$ cat src/rtl/game_ctrl_pkg.sv
// Shared definitions for the pong match sequencer: FSM state encodings and winner codes.
package game_ctrl_pkg;

    typedef enum logic [2:0] {
        ST_IDLE   = 3'd0,
        ST_SERVE  = 3'd1,
        ST_PLAY   = 3'd2,
        ST_POINT  = 3'd3,
        ST_OVER   = 3'd4,
        ST_PAUSED = 3'd5
    } state_t;

    localparam logic [1:0] WIN_NONE = 2'b00;
    localparam logic [1:0] WIN_P1   = 2'b01;
    localparam logic [1:0] WIN_P2   = 2'b10;

endpackage

$ cat src/rtl/game_ctrl_rise_edge.sv
// 1-bit rising-edge detector; the previous-value register resets to RST_VAL so a
// level held high through reset does not produce an edge.
module rise_edge #(
    parameter logic RST_VAL = 1'b1
) (
    input  logic clk,
    input  logic rst,
    input  logic din,
    output logic rise
);

    logic prev;

    always_ff @(posedge clk) begin
        if (rst) prev <= RST_VAL;
        else     prev <= din;
    end

    assign rise = din & ~prev;

endmodule

$ cat src/rtl/game_ctrl.sv
// Pong match sequencer: gates paddle/ball motion, serves, scores and declares a winner.
// Optional pause button and PAUSED state are built when PONG_PAUSE_EN is defined.
module game_ctrl
    import game_ctrl_pkg::*;
#(
    parameter int WIN_SCORE    = 9,
    parameter int SERVE_FRAMES = 60,
    parameter int POINT_FRAMES = 30,
    parameter int CNT_W        = 7
) (
    input  logic       clk,
    input  logic       rst,
    input  logic       frame_tick,
    input  logic       btn_start,
`ifdef PONG_PAUSE_EN
    input  logic       btn_pause,
`endif
    input  logic       miss_l,
    input  logic       miss_r,
    output logic       paddle_en,
    output logic       ball_en,
    output logic       ball_reset,
    output logic       serve_dir,
    output logic [3:0] score_p1,
    output logic [3:0] score_p2,
    output logic [1:0] winner,
    output logic [2:0] state
);

    localparam logic [3:0]       WIN_S    = 4'(WIN_SCORE);
    localparam logic [CNT_W-1:0] SERVE_LD = CNT_W'(SERVE_FRAMES);
    localparam logic [CNT_W-1:0] POINT_LD = CNT_W'(POINT_FRAMES);
    localparam logic [CNT_W-1:0] CNT_ONE  = CNT_W'(1);

    state_t           cur_state, nxt_state;
    logic [CNT_W-1:0] cnt_q, nxt_cnt;
    logic             nxt_paddle_en, nxt_ball_en, nxt_ball_reset, nxt_serve_dir;
    logic [3:0]       nxt_score_p1, nxt_score_p2;
    logic [1:0]       nxt_winner;
    logic             start_edge, pause_edge;
    logic             hit_p1, hit_p2, cnt_done;

    rise_edge #(.RST_VAL(1'b1)) u_start_edge (
        .clk  (clk),
        .rst  (rst),
        .din  (btn_start),
        .rise (start_edge)
    );

`ifdef PONG_PAUSE_EN
    state_t saved_state;

    rise_edge #(.RST_VAL(1'b1)) u_pause_edge (
        .clk  (clk),
        .rst  (rst),
        .din  (btn_pause),
        .rise (pause_edge)
    );

    always_ff @(posedge clk) begin
        if (rst)                                          saved_state <= ST_IDLE;
        else if (nxt_state == ST_PAUSED && cur_state != ST_PAUSED) saved_state <= cur_state;
    end
`else
    assign pause_edge = 1'b0;
`endif

    // cnt_done also covers cnt==0 so the countdown can never wrap.
    assign cnt_done = (cnt_q <= CNT_ONE);

    always_ff @(posedge clk) begin
        if (rst) begin
            cur_state  <= ST_IDLE;
            cnt_q      <= '0;
            paddle_en  <= 1'b0;
            ball_en    <= 1'b0;
            ball_reset <= 1'b0;
            serve_dir  <= 1'b0;
            score_p1   <= 4'd0;
            score_p2   <= 4'd0;
            winner     <= WIN_NONE;
        end else begin
            cur_state  <= nxt_state;
            cnt_q      <= nxt_cnt;
            paddle_en  <= nxt_paddle_en;
            ball_en    <= nxt_ball_en;
            ball_reset <= nxt_ball_reset;
            serve_dir  <= nxt_serve_dir;
            score_p1   <= nxt_score_p1;
            score_p2   <= nxt_score_p2;
            winner     <= nxt_winner;
        end
    end

    always_comb begin
        nxt_state = cur_state;
        hit_p1    = 1'b0;
        hit_p2    = 1'b0;
        case (cur_state)
            ST_IDLE:  if (start_edge) nxt_state = ST_SERVE;
            ST_SERVE: begin
                if (pause_edge)                  nxt_state = ST_PAUSED;
                else if (frame_tick && cnt_done) nxt_state = ST_PLAY;
            end
            ST_PLAY: begin
                // A miss outranks both the frame tick and a pause press.
                if (miss_l ^ miss_r) begin
                    hit_p1 = miss_r;
                    hit_p2 = miss_l;
                    if ((miss_r && (score_p1 + 4'd1 == WIN_S)) ||
                        (miss_l && (score_p2 + 4'd1 == WIN_S)))
                        nxt_state = ST_OVER;
                    else
                        nxt_state = ST_POINT;
                end else if (miss_l && miss_r) begin
                    nxt_state = ST_POINT;
                end else if (pause_edge) begin
                    nxt_state = ST_PAUSED;
                end
            end
            ST_POINT: if (frame_tick && cnt_done) nxt_state = ST_SERVE;
            ST_OVER:  if (start_edge) nxt_state = ST_IDLE;
`ifdef PONG_PAUSE_EN
            ST_PAUSED: if (pause_edge) nxt_state = saved_state;
`endif
            default:  nxt_state = ST_IDLE;
        endcase
    end

    always_comb begin
        nxt_cnt        = cnt_q;
        nxt_ball_reset = 1'b0;
        nxt_serve_dir  = serve_dir;
        nxt_score_p1   = score_p1;
        nxt_score_p2   = score_p2;
        nxt_winner     = winner;
        nxt_paddle_en  = (nxt_state == ST_SERVE) || (nxt_state == ST_PLAY) ||
                         (nxt_state == ST_POINT);
        nxt_ball_en    = (nxt_state == ST_PLAY);
        case (cur_state)
            ST_IDLE: if (nxt_state == ST_SERVE) begin
                nxt_score_p1   = 4'd0;
                nxt_score_p2   = 4'd0;
                nxt_winner     = WIN_NONE;
                nxt_ball_reset = 1'b1;
                nxt_cnt        = SERVE_LD;
            end
            ST_SERVE: if (nxt_state == ST_SERVE && frame_tick && cnt_q != '0)
                nxt_cnt = cnt_q - CNT_ONE;
            ST_PLAY: begin
                if (hit_p1) begin
                    if (score_p1 < WIN_S) nxt_score_p1 = score_p1 + 4'd1;
                    nxt_serve_dir = 1'b1;
                end
                if (hit_p2) begin
                    if (score_p2 < WIN_S) nxt_score_p2 = score_p2 + 4'd1;
                    nxt_serve_dir = 1'b0;
                end
                if (nxt_state == ST_OVER)  nxt_winner = hit_p1 ? WIN_P1 : WIN_P2;
                if (nxt_state == ST_POINT) nxt_cnt = POINT_LD;
            end
            ST_POINT: begin
                if (nxt_state == ST_SERVE) begin
                    nxt_ball_reset = 1'b1;
                    nxt_cnt        = SERVE_LD;
                end else if (frame_tick && cnt_q != '0) begin
                    nxt_cnt = cnt_q - CNT_ONE;
                end
            end
            default: ;
        endcase
    end

    assign state = cur_state;

endmodule

$ cat config.mk
export PLATFORM = ihp-sg13g2
export DESIGN_NAME = game_ctrl
export DESIGN_NICKNAME = d
export VERILOG_FILES = /design/src/rtl/game_ctrl_pkg.sv /design/src/rtl/game_ctrl_rise_edge.sv /design/src/rtl/game_ctrl.sv
export SDC_FILE = /design/constraint.sdc
export NUM_CORES = 1
export LEC_CHECK = 0
export BUFFER_PORTS_ARGS = -buffer_cell sg13g2_buf_4
export CORE_UTILIZATION = 56
export CTS_CLUSTER_DIAMETER = 60
export DETAILED_ROUTE_END_ITERATION = 6
export PLACE_DENSITY = 0.8
export SETUP_SLACK_MARGIN = 0.5
export SLEW_MARGIN = 20
export SYNTH_ARGS = -nofsm -noshare
export SYNTH_HDL_FRONTEND = slang
export SYNTH_SLANG_ARGS = --single-unit
export TNS_END_PERCENT = 5
$ cat constraint.sdc
create_clock -name clk -period 1.9 [get_ports clk]
set_clock_uncertainty 0.2 [all_clocks]
set_input_delay 0 -clock clk [delete_from_list [all_inputs] [get_ports clk]]
set_output_delay 0 -clock clk [all_outputs]
set_load 0.05 [all_outputs]
==> results of run 1 <==
## Yosys cell counts (2+ instances only)
cell,number
a21oi_1,23
nor2b_1,5
dfrbpq_1,25
nand4_1,2
or3_1,2
nand2_1,8
nor3_1,10
nor4_1,3
nand3b_1,4
a221oi_1,3
and2_1,5
buf_1,2
or2_1,5
inv_1,15
nand2b_1,5
and3_1,2
o21ai_1,16
nor2_1,19
## metrics by stage
step                      instances  hold slack [ns]  power (mW)  util, %  worst slack [ns]
final                           241           0.0854        1.11     77.8             0.370
after global routing            241           0.0508        1.15     77.8             0.282
after CTS                       240           0.0731        1.10     77.3             0.481
after detailed placement        216          -0.0521       0.911     70.9             0.337
after global placement          216          -0.0530       0.903     70.9             0.404
after floorplan                 190           -0.137       0.869        -             0.509
## sequential cells by signal, summed over array words and instances (netlist names), 2 cells and up
name      cells
winner        2
cnt_q         7
score_p2      4
score_p1      4
state         3
## final cells by class
class / count / area, um^2 / share of cell area [%]
clock inverters: 3 / 16.3 / 0.493
tie cells: 25 / 181 / 5.48
multi-input cells: 121 / 1170 / 35.4
clock buffers: 5 / 45.4 / 1.37
flip-flops and latches: 25 / 1240 / 37.3
inverters: 15 / 81.6 / 2.46
repair buffers: 47 / 581 / 17.5
## final timing paths
path	startpoint	end	cells after the start
setup reg to reg	cnt_q[6]$_SDFFE_PP0P_	cnt_q[2]$_SDFFE_PP0P_	7
setup / recovery	cnt_q[6]$_SDFFE_PP0P_	cnt_q[2]$_SDFFE_PP0P_	7
hold / removal	rst	state[2]$_SDFF_PP0_	3
hold reg to reg	cnt_q[6]$_SDFFE_PP0P_	cnt_q[6]$_SDFFE_PP0P_	2
## worst min-delay path: stages
cell,delay [ns]
dlygate4sd3_1,0.35
buf_4,0.09
nor3_1,0.03
## report_power, final
part / internal, mW / switching, mW
logic: 0.0820 / 0.102
registers: 0.737 / 0.0152
clock network: 0.0578 / 0.115
## routing by layer
metal | track usage (%) | routed length [um]
Metal5 | 0 | 26
Metal4 | 0.467 | 397
Metal3 | 9.15 | 1820
Metal2 | 20.3 | 2630
## cells in the final DEF (no fill, tap or decap), types with 6 or more instances in the layout
master | synthesis | routed
a21oi_1 | 23 | 23
buf_1 | 2 | 17
buf_2 | 1 | 6
buf_4 | 0 | 22
dfrbpq_1 | 25 | 19
dfrbpq_2 | 0 | 6
inv_1 | 15 | 18
nand2_1 | 8 | 8
nor2_1 | 19 | 19
nor3_1 | 10 | 9
o21ai_1 | 16 | 16
tiehi | 1 | 25
## cells by family (layout without fill, tap and decap cells)
logic type             count (synthesis)  in the layout  synth area share, %
AND/OR/NAND/NOR                       76             76                 28.1
flip-flops                            25             25                 48.8
buffers and inverters                 19             70                 5.14
other                                  1             25                0.289
multiplexers                           1              1                0.724
AO/OA/AOI/OAI                         44             44                 16.9
## what timing repair did
action / 4_1_cts / 5_1_grt
hold endpoints to repair: 22 / 0
setup buffers: 11 / 1
hold buffers: 5 / 0
resized for setup: 11 / 1
pin swaps: 8 / 4
setup endpoints to repair: 12 / 21
==> results.py, run 1 <==
metrics = {
    "outcome": {
        "status": "complete, no violations",
    },
    "setup_path": {
        "ff2ff_setup_slack_ns": 0.37,
        "critPathTopFamily": "simple AND/OR/NAND/NOR gates",
        "critPathRequiredTime_ns": 1.77,
        "path_class": "flip-flop to flip-flop",
        "worst-path-buf-inv": 1,
        "slowest_delay_ns": 0.21,
        "start_kind": "flip-flop",
        "worstPathMaxFanout": 3,
        "critPathSlowestCell": "or3_2",
        "cp.arrival_ns": 1.40,
        "path_cells": "or3_2 -> nor4_2 -> a21o_2 -> buf_1 -> a21oi_1 -> or2_1 -> a221oi_1",
        "worst_setup_path_end_kind": "flip-flop",
    },
    "clocking": {
        "ctsRootBufferMaster": "buf_2",
        "cts_tree": "done",
        "cts_buffer_depth": 2,
        "numCtsBuffers": 5,
        "clk_pin_slew_ns": 0.08,
        "h-tree-depth": 2,
        "clock_sinks": 25,
        "clock_latency_ns": 0.21,
    },
    "routing": {
        "drt_iter0_drc": 141,
        "final_antenna_net_count": 0,
        "firstDrtPassIters": 4,
        "drc_errors": 0,
        "vias": 1417,
        "vias_per_cell": 5.88,
        "post_drt_wl_per_cell_um": 20.2,
        "wirelength_um": 4870,
    },
    "sta": {
        "hold_viol": 0,
        "final.setup.tns_ns": 0,
        "finalMaxSlewViolations": 0,
        "period_share_pct": 80.5,
        "period_needed_ns": 1.53,
        "rsz0062_at_grt": "true",
        "slew_headroom_pct": 87.8,
        "fmax_ghz": 0.654,
        "drv_fanout": 0,
        "tightest_slew_ns": 0.305,
        "setup_violations": 0,
    },
    "layout": {
        "antenna_cells": 0,
        "nFillCells": 184,
        "final_area_um2": 3310,
        "layout-drive-gt1-share_pct": 18.7,
        "syn_to_final_growth_pct": 32.1,
        "nNetsFinal": 246,
    },
    "die": {
        "num_rows": 17,
        "die_w_um": 102,
        "start_util_pct": 58.9,
        "dieArea_um2": 10400,
        "io_pins": 23,
        "nWellTaps": 0,
        "die_h_um": 102,
        "core_um2": 4260,
    },
    "synthesis": {
        "netlist_top_cells_area": "dfrbpq_1 49%, a21oi_1 8.3%, o21ai_1 5.8%",
        "synth_top_area_share_pct": 48.8,
        "ys_warn_count": 1,
        "avgSynthCellArea_um2": 15.1,
        "synth.distinct_cells": 30,
        "ys_ff_latch": 25,
        "synth_area_um2": 2510,
        "synth-main-ff-cell": "dfrbpq_1",
        "syn_inst": 166,
        "yosysTopAreaCell": "dfrbpq_1",
        "ys_seq_area_share_pct": 48.8,
    },
    "job": {
        "drv_cap": 0,
    },
    "pwr": {
        "powerDensity_nw_per_um2": 335,
        "p_leak_nw": 80.2,
        "ir_drop_mv": 2.59,
    },
    "global_route": {
        "grt_pass1_wl_um": 8270,
        "antenna_found_initial": 0,
        "grt_max_degree": 9,
        "overflow": 0,
        "groute.usage.overall_pct": 7.07,
        "grt_pass1_vias": 1404,
    },
    "min_path": {
        "worstHoldPathType": "input port to flip-flop",
    },
    "placed_design": {
        "io_buffer_count": 22,
        "routabilityCongestion": 0.509,
        "dp_hpwl_um": 3630,
        "dpl_cell_area_um2": 3020,
    },
}
No activity file was read; power rests on OpenSTA's default activity.
==> run 2: changes to the inputs <==
--- a/config.mk
+++ b/config.mk
@@ -6,10 +6,10 @@
 export NUM_CORES = 1
 export LEC_CHECK = 0
 export BUFFER_PORTS_ARGS = -buffer_cell sg13g2_buf_4
-export CORE_UTILIZATION = 56
+export CORE_UTILIZATION = 51
 export CTS_CLUSTER_DIAMETER = 60
 export DETAILED_ROUTE_END_ITERATION = 6
-export PLACE_DENSITY = 0.8
+export PLACE_DENSITY = 0.77
 export SETUP_SLACK_MARGIN = 0.5
 export SLEW_MARGIN = 20
 export SYNTH_ARGS = -nofsm -noshare
==> constraint.sdc (replaced) <==
create_clock -name clk -period 1.2 [get_ports clk]
set_clock_uncertainty 0.2 [all_clocks]
set_input_delay 0 -clock clk [delete_from_list [all_inputs] [get_ports clk]]
set_output_delay 0 -clock clk [all_outputs]
set_load 0.05 [all_outputs]
==> results.py, run 2 (same netlist as run 1, synthesis figures left out) <==
metrics = {
    "die": {
        "die_h_um": 105,
        "dieArea_um2": 11100,
        "start_util_pct": 53.0,
        "core_um2": 4740,
        "die_w_um": 105,
        "nWellTaps": 0,
        "num_rows": 18,
        "io_pins": 23,
    },
    "sta": {
        "fin_ws_ns": -0.217,
        "rsz0062_at_grt": "true",
        "period_share_pct": 118,
        "setup_violations": 16,
        "finalMaxSlewViolations": 0,
        "hold_viol": 17,
        "fmax_ghz": 0.705,
        "drv_fanout": 0,
        "slew_headroom_pct": 90.9,
        "tightest_slew_ns": 0.228,
        "period_needed_ns": 1.42,
        "hold_slack_ns": -0.142,
    },
    "routing": {
        "vias_per_cell": 5.59,
        "wirelength_um": 5690,
        "vias": 1571,
        "drt_iter0_drc": 96,
        "firstDrtPassIters": 4,
        "final_antenna_net_count": 0,
        "drc_errors": 0,
        "post_drt_wl_per_cell_um": 20.2,
    },
    "global_route": {
        "grt_max_degree": 9,
        "antenna_found_initial": 0,
        "grt_pass1_wl_um": 9180,
        "overflow": 0,
        "grt_pass1_vias": 1526,
        "groute.usage.overall_pct": 7.48,
    },
    "job": {
        "drv_cap": 0,
    },
    "setup_path": {
        "r2r_end": "cnt_q[6]$_SDFFE_PP0P_",
        "critPathSlowestCell": "or3_2",
        "path_cells": "or3_2 -> nor4_2 -> a221oi_1 -> nor2_2 -> buf_1 -> nor2_1 -> nor3_1",
        "ff2ff_setup_slack_ns": -0.22,
        "start_kind": "flip-flop",
        "rr_worst_depth": 7,
        "reg2reg_from": "cnt_q[4]$_SDFFE_PP0P_",
        "critPathTopFamily": "simple AND/OR/NAND/NOR gates",
        "worstPathMaxFanout": 6,
        "worst-path-buf-inv": 1,
        "slowest_delay_ns": 0.19,
        "cp.arrival_ns": 1.28,
        "worst_setup_path_end_kind": "flip-flop",
        "path_class": "flip-flop to flip-flop",
        "critPathRequiredTime_ns": 1.07,
    },
    "layout": {
        "nNetsFinal": 286,
        "antenna_cells": 0,
        "final_util_pct": 81.9,
        "largest-register": "cnt_q",
        "final_area_um2": 3880,
        "largest_register_ffs": 7,
        "layout-drive-gt1-share_pct": 28.5,
        "final_cell_mix": "48 x buf_1, 25 x tiehi, 19 x a21oi_1, 16 x inv_1, 16 x o21ai_1",
        "syn_to_final_growth_pct": 54.7,
        "final_common_cell": "buf_1",
        "top_regs": "cnt_q (7), score_p1 (4), score_p2 (4)",
    },
    "clocking": {
        "ctsRootBufferMaster": "buf_4",
        "h-tree-depth": 2,
        "clock_sinks": 25,
        "ctsHoldBuffers": 1,
        "clk_pin_slew_ns": 0.05,
        "clock_latency_ns": 0.19,
        "cts_buffer_depth": 2,
        "cts_tree": "done",
        "numCtsBuffers": 5,
    },
    "min_path": {
        "worstHoldPathType": "input port to flip-flop",
        "whs_path_depth": 3,
        "min_to": "serve_dir$_SDFFE_PP0P_",
        "min_from": "miss_l",
    },
    "placed_design": {
        "dp_hpwl_um": 4140,
        "dpl_cell_area_um2": 3400,
        "io_buffer_count": 22,
        "routabilityCongestion": 0.492,
    },
    "pwr": {
        "p_leak_nw": 90.9,
        "powerDensity_nw_per_um2": 484,
        "ir_drop_mv": 5.17,
    },
    "outcome": {
        "status": "finished, violations left",
        "violations": "hold timing, setup timing",
    },
}
[run 2: changes by cell type in the layout (fill, tap and decap cells not counted), sizes merged]
cell / previous run / this run
buf: 47 / 91
dlygate4sd3: 5 / 1
[run 2: repair_timing]
| item | in CTS | in global routing |
|---|---|---|
| setup buffers | 6 | 2 |
| pin swaps | 20 | 11 |
| hold endpoints to repair | 19 | 17 |
| resized for setup | 40 | 13 |
| setup endpoints to repair | 41 | 41 |
[run 2: area by class of cell]
type | count | area, um^2
Fill cell | 173 | 856
Multi-Input combinational cell | 121 | 1230
Sequential cell | 25 | 1250
Clock buffer | 5 | 72.6
Inverter | 15 | 85.3
Timing Repair Buffer | 87 | 1040
Clock inverter | 3 | 16.3
Tie cell | 25 | 181
[run 2: tightest hold or removal path: cells and delay by family]
family,cells,cell delay (ns)
AOI/OAI and AO/OA,1,0.06
and+or+nand+nor,1,0.08
buffers and inverters,1,0.08
[run 2: through the flow]
| stage | cells | setup TNS (ns) | hold WS (ns) | worst slack [ns] | power (mW) |
|---|---|---|---|---|---|
| global placement | 264 | -0.889 | -0.0141 | -0.0908 | 1.48 |
| detailed placement | 264 | -1.68 | -0.0111 | -0.182 | 1.49 |
| finish | 281 | -2.44 | -0.142 | -0.217 | 1.88 |
| global route | 281 | -3.82 | -0.147 | -0.292 | 1.96 |
| floorplan | 190 | -0.889 | -0.137 | -0.118 | 1.38 |
| CTS | 279 | -2.08 | -0.151 | -0.191 | 1.87 |
[run 2: worst max path at each step]
stage / slack (ns) / cells after the start / start / to
2_1_floorplan: -0.12 / 7 / cnt_q[5]$_SDFFE_PP0P_ / cnt_q[5]$_SDFFE_PP0P_
5_1_grt: -0.29 / 7 / state[1]$_SDFF_PP0_ / cnt_q[2]$_SDFFE_PP0P_
6_report: -0.22 / 7 / cnt_q[4]$_SDFFE_PP0P_ / cnt_q[6]$_SDFFE_PP0P_
4_1_cts: -0.19 / 7 / cnt_q[4]$_SDFFE_PP0P_ / cnt_q[6]$_SDFFE_PP0P_
3_3_place_gp: -0.09 / 6 / cnt_q[6]$_SDFFE_PP0P_ / cnt_q[5]$_SDFFE_PP0P_
3_5_place_dp: -0.18 / 7 / cnt_q[6]$_SDFFE_PP0P_ / cnt_q[6]$_SDFFE_PP0P_
[run 2: where the power goes]
group	total [mW]	internal, mW	switching, mW
Clock	0.349	0.162	0.187
Sequential	1.20	1.18	0.0206
Combinational	0.333	0.155	0.178
Total	1.88	1.49	0.386
[run 2: per-layer routing]
metal	vias up	global-route usage [%]	wire (um)
Metal4	0	0.670	467
Metal1	798	-	-
Metal3	73	9.94	2130
Metal5	-	0	0
Metal2	700	20.9	3090
